### src/rtl/hazard_ctrl_pkg.sv
// Shared types and forward-select encodings for the hazard controller.
// Optional perf counters in hazard_ctrl are enabled by HAZARD_PERF_EN.
package hazard_ctrl_pkg;

   localparam int REG_AW = 5;
   localparam int SEL_W  = 2;

   typedef logic [REG_AW-1:0] reg_t;
   typedef logic [SEL_W-1:0]  sel_t;

   localparam sel_t FWD_REG = 2'd0;
   localparam sel_t FWD_EX  = 2'd1;
   localparam sel_t FWD_MEM = 2'd2;
   localparam sel_t FWD_WB  = 2'd3;

   typedef struct packed {
      reg_t wa;
      logic we;
      logic ld;
   } stage_t;

   // x0 is hardwired, so it never forwards
   function automatic logic hit(
      input logic we,
      input reg_t wa,
      input reg_t ra
   );
      return we && (wa == ra) && (ra != '0);
   endfunction

endpackage

### src/rtl/hazard_ctrl_fwd_sel.sv
// Per-operand forward-select matcher (fwd_sel): EX > MEM > WB > regfile.
// Used twice by hazard_ctrl, once per source operand.
import hazard_ctrl_pkg::*;

module hazard_ctrl_fwd_sel (
   input  reg_t ra,
   input  logic rd_en,
   input  reg_t ex_wa,
   input  logic ex_we,
   input  reg_t mem_wa,
   input  logic mem_we,
   input  reg_t wb_wa,
   input  logic wb_we,
   output sel_t sel
);

   always_comb begin
      sel = FWD_REG;
      if (!rd_en)
         sel = FWD_REG;
      else if (hit(ex_we, ex_wa, ra))
         sel = FWD_EX;
      else if (hit(mem_we, mem_wa, ra))
         sel = FWD_MEM;
      else if (hit(wb_we, wb_wa, ra))
         sel = FWD_WB;
   end

endmodule

### src/rtl/hazard_ctrl.sv
// Pipeline hazard controller: forward selects, load-use/branch stalls, flushes.
// Define HAZARD_PERF_EN to add stall/flush cycle counters.
import hazard_ctrl_pkg::*;

module hazard_ctrl (
   input  logic        clk,
   input  logic        rst,
   input  logic        id_valid_i,
   input  reg_t        id_ra1_i,
   input  reg_t        id_ra2_i,
   input  logic        id_use1_i,
   input  logic        id_use2_i,
   input  reg_t        id_wa_i,
   input  logic        id_we_i,
   input  logic        id_load_i,
   input  logic        id_br_i,
   input  logic        id_taken_i,
   input  logic        mem_wait_i,
   output sel_t        sel_ra1_o,
   output sel_t        sel_ra2_o,
   output logic        stall_if_o,
   output logic        stall_id_o,
   output logic        flush_id_o,
   output logic        bubble_ex_o
`ifdef HAZARD_PERF_EN
   ,
   output logic [31:0] stall_cnt_o,
   output logic [31:0] flush_cnt_o
`endif
);

   stage_t ex_q;
   stage_t mem_q;
   stage_t wb_q;
   stage_t id_s;
   logic   rst_q;
   logic   blk;
   logic   ex_hit;
   logic   hz;
   sel_t   sel1;
   sel_t   sel2;

   hazard_ctrl_fwd_sel u_fwd1 (
      .ra     (id_ra1_i),
      .rd_en  (id_use1_i),
      .ex_wa  (ex_q.wa),
      .ex_we  (ex_q.we),
      .mem_wa (mem_q.wa),
      .mem_we (mem_q.we),
      .wb_wa  (wb_q.wa),
      .wb_we  (wb_q.we),
      .sel    (sel1)
   );

   hazard_ctrl_fwd_sel u_fwd2 (
      .ra     (id_ra2_i),
      .rd_en  (id_use2_i),
      .ex_wa  (ex_q.wa),
      .ex_we  (ex_q.we),
      .mem_wa (mem_q.wa),
      .mem_we (mem_q.we),
      .wb_wa  (wb_q.wa),
      .wb_we  (wb_q.we),
      .sel    (sel2)
   );

   assign ex_hit = (id_use1_i && hit(ex_q.we, ex_q.wa, id_ra1_i))
                || (id_use2_i && hit(ex_q.we, ex_q.wa, id_ra2_i));

   // Loads need MEM; branches compare in ID so even ALU results are too late
   assign hz = id_valid_i && ex_hit && (ex_q.ld || id_br_i);

   // Outputs are quiet during reset and the following cycle
   assign blk = rst || rst_q;

   always_comb begin
      sel_ra1_o   = FWD_REG;
      sel_ra2_o   = FWD_REG;
      stall_if_o  = 1'b0;
      stall_id_o  = 1'b0;
      flush_id_o  = 1'b0;
      bubble_ex_o = 1'b0;
      if (!blk) begin
         sel_ra1_o   = sel1;
         sel_ra2_o   = sel2;
         stall_if_o  = hz || mem_wait_i;
         stall_id_o  = hz || mem_wait_i;
         bubble_ex_o = hz && !mem_wait_i;
         flush_id_o  = id_taken_i && id_valid_i
                    && !hz && !mem_wait_i;
      end
   end

   assign id_s = '{
      wa: id_wa_i,
      we: id_we_i && id_valid_i,
      ld: id_load_i && id_valid_i
   };

   always_ff @(posedge clk) begin
      if (rst) begin
         ex_q  <= '0;
         mem_q <= '0;
         wb_q  <= '0;
         rst_q <= 1'b1;
      end else begin
         rst_q <= 1'b0;
         if (!mem_wait_i) begin
            wb_q  <= mem_q;
            mem_q <= ex_q;
            ex_q  <= bubble_ex_o ? '0 : id_s;
         end
      end
   end

`ifdef HAZARD_PERF_EN
   always_ff @(posedge clk) begin
      if (rst) begin
         stall_cnt_o <= '0;
         flush_cnt_o <= '0;
      end else begin
         if (bubble_ex_o && (stall_cnt_o != '1))
            stall_cnt_o <= stall_cnt_o + 32'd1;
         if (flush_id_o && (flush_cnt_o != '1))
            flush_cnt_o <= flush_cnt_o + 32'd1;
      end
   end
`endif

endmodule

### config.mk
export PLATFORM = asap7
export DESIGN_NAME = hazard_ctrl
export DESIGN_NICKNAME = d
export VERILOG_FILES = /design/src/rtl/hazard_ctrl_pkg.sv /design/src/rtl/hazard_ctrl_fwd_sel.sv /design/src/rtl/hazard_ctrl.sv
export SDC_FILE = /design/constraint.sdc
export NUM_CORES = 1
export LEC_CHECK = 0
export ABC_AREA = 1
export BUFFER_PORTS_ARGS = -buffer_cell BUFx2_ASAP7_75t_R
export CAP_MARGIN = 10
export CORE_MARGIN = 2
export CORE_UTILIZATION = 56
export CORNER = BC
export CTS_CLUSTER_DIAMETER = 30
export DETAILED_ROUTE_END_ITERATION = 16
export HOLD_SLACK_MARGIN = 12.0
export PLACE_DENSITY_LB_ADDON = 0.05
export SLEW_MARGIN = 20
export SYNTH_ARGS = -nofsm -noshare
export SYNTH_HDL_FRONTEND = slang
export SYNTH_SLANG_ARGS = --single-unit
### constraint.sdc
# times in ps, capacitances in fF
create_clock -name clk -period 275 [get_ports clk]
set_input_delay 55 -clock clk [delete_from_list [all_inputs] [get_ports clk]]
set_output_delay 55 -clock clk [all_outputs]
set_load 10 [all_outputs]
Word-level counts from Yosys, hierarchy flattened

Index checks and enable logic that the tools add are counted.
W data, S select, Z words.

Flip-flop bits (word level): 20
Output and inout bits: 8
Logic and storage cells: 59

Equal/unequal tests: 6
Mux-type cells: 15
Reductions and logical operators: 30

Operator list:

| kind                | number |
|---|---|
| $eq A5 B5 Y1        | 6 |
| $logic_and A1 B1 Y1 | 22 |
| $mux W2             | 10 |
| $reduce_bool A5 Y1  | 2 |
| $mux W7             | 1 |
| $logic_or A1 B1 Y1  | 4 |
| $mux W1             | 4 |
| $logic_not A1 Y1    | 2 |

Depth between registers and ports, before layout

Word-level depth: 11
Depth in mapped cells: 8
Gate-level depth less buffers: 8

By module

Synthesis repeated with hierarchy kept, for this count alone.

Cell total of the unflattened synthesis: 256
Area, all modules: 29.962 um^2

Modules (own cells, without submodules):

| module              | instances | cells each | area an instance (um^2) | seq. area each (um^2) |
|---|---|---|---|---|
| hazard_ctrl         | 1         | 148        | 17.744                  | 5.832 |
| hazard_ctrl_fwd_sel | 2         | 54         | 6.109                   | 0.000 |

Worst setup path after synthesis

Ideal clock, no wire load.

Path kind: input to output
From: in id_ra2_i[1]
To: out stall_if_o
Arrival time: 224.0 ps
Data required time: 220.0 ps
Setup slack: -4.0 ps
Cell stages on the path: 8
Path through: BUFx6f -> AND2x4 -> NOR3x1 -> NAND2x1 -> NOR3x1 -> OAI21x1 -> AOI21x1 -> BUFx2

Cells in the longest elaborated chain, start to end: 9

Ends and longest elaborated chain:

| element                             | RTL line              | RTL |
|---|---|---|
| start, declared                     | hazard_ctrl.sv:10     | `input reg_t id_ra2_i,` |
| $eq A5 B5 Y1                        | hazard_ctrl_pkg.sv:28 | `return we && (wa == ra) && (ra != '0);` |
| $logic_and A1 B1 Y1                 | hazard_ctrl_pkg.sv:28 |  |
| $logic_and A1 B1 Y1 *               | hazard_ctrl_pkg.sv:28 |  |
| $logic_and A1 B1 Y1 *               | hazard_ctrl.sv:68     | `\|\| (id_use2_i && hit(ex_q.we, ex_q.wa, id_ra2_i));` |
| $logic_or A1 B1 Y1 *                | hazard_ctrl.sv:68     |  |
| $logic_and A1 B1 Y1 * (2 in series) | hazard_ctrl.sv:71     | `assign hz = id_valid_i && ex_hit && (ex_q.ld \|\| id_br_i);` |
| $logic_or A1 B1 Y1 *                | n/a                   |  |
| $mux W1 *                           | n/a                   |  |
| end, declared                       | hazard_ctrl.sv:21     | `output logic stall_if_o,` |

Every way passes the cells marked *; elsewhere a longest branch is shown, timed or not.

Worst setup path after layout

From: reg mem_q[4] in the netlist's numbering
To: out sel_ra1_o[0]

Cells in the longest elaborated chain, start to end: 7

Ends and longest elaborated chain:

| element                           | RTL line                  | RTL |
|---|---|---|
| start, declared                   | hazard_ctrl.sv:33         | `stage_t mem_q;` |
| start signal, assigned            | hazard_ctrl.sv:110        | `mem_q <= ex_q;` |
| $eq A5 B5 Y1                      | hazard_ctrl_pkg.sv:28     |  |
| $logic_and A1 B1 Y1 (2 in series) | hazard_ctrl_pkg.sv:28     |  |
| $mux W2                           | hazard_ctrl_fwd_sel.sv:23 | `else if (hit(mem_we, mem_wa, ra))` |
| $mux W2                           | hazard_ctrl_fwd_sel.sv:21 | `else if (hit(ex_we, ex_wa, ra))` |
| $mux W2                           | hazard_ctrl_fwd_sel.sv:19 | `if (!rd_en)` |
| $mux W2                           | hazard_ctrl.sv:83         | `if (!blk) begin` |
| end, declared                     | hazard_ctrl.sv:19         | `output sel_t sel_ra1_o,` |

No other way between the ends.

==> metrics.txt <==
Pre-antenna DRT Iters=3; Hold Fails Final Rpt=0; first-pass GRT wire length=734 µm; gpl congestion=0.5556; post-synthesis cell count=186; crit share post-route=97.27%; CP required=220 ps; Max-slew headroom=81.42%; FMAX=3.738 GHz; Final setup viols=0; Avg Cell Area, Syn=0.1240 µm²; layout cell share with drive strength beyond 1=43.38%; crit path time final=267.5 ps; input/output buffers=32; Core Region=39.23 µm²; antenna diode count=0; Post-Route WL=446 µm; Critical Path Max Stage Delay=52 ps; measured slew at the worst slew-check pin=59.47 ps; number of max-cap violations=0; CTS Buf Count=3; Yosys top cell by area=DFFHQNx1; number of global-route vias before repair=1555; Starting Density=58.79%; Setup Crit Path Kind=flip-flop to output port; synth top area cells=DFFHQNx1 (25%), XOR2x2 (12%), AOI21x1 (9.6%), OA21x2 (5.8%), NAND2x1 (5.3%); initial drt markers=32; dpl ws=19.56 ps; outcome=completed; Cell Chain, Critical Path=XOR2x2, AND4x1, AND3x1, INVx1, NAND2x1, AOI21x1, BUFx2; end-of-flow core utilization=68.52%; Seq/Total Area, Yosys=25.28%; DR vias=1613; Routed WL per cell=1.683 µm; routed vias/inst=6.087; post-route ant nets=0; commonest non-fill, non-tap cell in the layout=BUFx2; Critical Path End Type=output port; clock buffer depth=2; Die Ht=10.42 µm; Skew-Pair Late Insertion Delay=34 ps; CP max-delay cell=DFFHQNx1; P_leak=17.19 nW; global-route usage over all layers=5.086%; WP data arrival=213 ps; Area growth syn-to-layout=16.56%; final hold slack=41.60 ps; root cell of the clock tree=BUFx2; setup bufs post-CTS=0; Yosys warnings=1; CTS Hold Bufs=0; die area=108.5 µm²; clock slew at reported path FFs=25 ps; Max VDD drop=3231 µV; clk_skew=2.541 ps; Congestion Overflow GR=0; Critical Path Fanout Max=4; nets=245; RSZ-0062 raised after global routing=yes; CTS tree=built; register bit total from synthesis=20; post-synthesis net count=211; clk sinks=20; Synth Cell Area=23.07 µm²; startpoint types=flip-flop; most frequent cells in the layout=BUFx2 (34), INVx1 (21), AOI21x1 (19), DFFHQNx1 (18), XOR2x2 (17); I/O Pins=33; PnR Total Power=0.2653 mW; Hold Path Class=flip-flop to flip-flop; Synth top area share=25.28%; largest net degree at the start of global routing=18; final worst slack=7.500 ps; Pins Over Slew Limit=0; Netlist cell types=23; H-tree depth=1; DR DRC count=0; fillcell total=214; chip width=10.42 µm; Power per Cell Area=9869 nW/µm²; Rows=23; Detail Placement HPWL=380.8 µm
## routing by layer
metal / wire length (µm) / GRT usage [%]
M4: 39 / 2.238
M5: 16 / 1.698
M6: 0 / 0
M7: 0 / 0
M3: 214 / 9.922
M2: 176 / 10.88
## repair_timing
| action | 4_1_cts | 5_1_grt |
|---|---|---|
| resized for setup | 2 | 3 |
| endpoints found under the hold margin | 0 | 0 |
| pin swaps | 0 | 2 |
| setup endpoints to repair | 1 | 1 |
## logic make-up (layout without fill, tap and decap cells)
| family | count (synthesis) | after routing | synth area share (%) |
|---|---|---|---|
| AO/OA/AOI/OAI | 51 | 51 | 23.83 |
| AND/OR/NAND/NOR | 63 | 63 | 27.62 |
| XOR/XNOR | 23 | 23 | 16.12 |
| buffers and inverters | 29 | 62 | 7.143 |
| flip-flops | 20 | 20 | 25.28 |
## worst paths after layout
path                                             end             startpoint  cells past startpoint  slack [ps]
worst max-delay path                    sel_ra1_o[0]  mem_q[4]$_SDFFE_PP0N_                      7           7
worst max register to register  ex_q[1]$_SDFFE_PP0N_   ex_q[4]$_SDFFE_PP0N_                      8          85
worst min-delay path            wb_q[3]$_SDFFE_PP0N_   wb_q[3]$_SDFFE_PP0N_                      1          42
worst min register to register  wb_q[3]$_SDFFE_PP0N_   wb_q[3]$_SDFFE_PP0N_                      1          42
## flip-flops by register name, indices dropped and copies added, names as in the netlist
signal / flops
rst_q: 1
wb_q: 6
mem_q: 6
ex_q: 7
## power breakdown
part / total (mW) / switching (mW) / internal [mW]
Sequential: 0.124 / 0.00799 / 0.116
Clock: 0.0578 / 0.0342 / 0.0236
Combinational: 0.0839 / 0.0396 / 0.0443
Total: 0.265 / 0.0817 / 0.184
## final cells by class
type / count / area (µm²) / share of cell area [%]
tap: 46 / 1.341 / 4.989
sequential: 20 / 5.861 / 21.80
clock buffer: 4 / 0.3353 / 1.247
multi-input combinational: 137 / 15.59 / 57.97
timing repair buffer: 37 / 2.843 / 10.57
inverter: 21 / 0.9185 / 3.416
## cell usage after synthesis
library cell and number:
XOR2x2 17, OA21x2 13, NOR2x1 12, BUFx2 6, NAND2x1 14, AND2x2 11, DFFHQNx1 20, AND3x1 8
NAND3x1 2, OR2x2 3, AND2x4 1, AND4x1 5, NAND3x2 1, NOR2x2 1, XNOR2x1 2, BUFx6f 2
OAI21x1 10, NOR3x1 4, AO21x1 9, AOI21x1 19, OR2x4 1, INVx1 21, XNOR2x2 4
## worst max-delay path, delay by kind of cell, from the launching register on
family / cells / cell delay, ps
XOR/XNOR: 1 / 29
buffers and inverters: 2 / 33
AND/OR/NAND/NOR: 3 / 55
AO/OA/AOI/OAI: 1 / 7
flip-flops: 1 / 52
## stage by stage
stage	area (µm²)	TNS [ps]	std cells
finish	26.89	0	265
global route	26.89	-1.669	265
CTS	26.81	0	265
detailed placement	26.45	0	261
global placement	26.45	0	261
floorplan	23.07	-4.012	186
(Power assumes the default switching activity.)
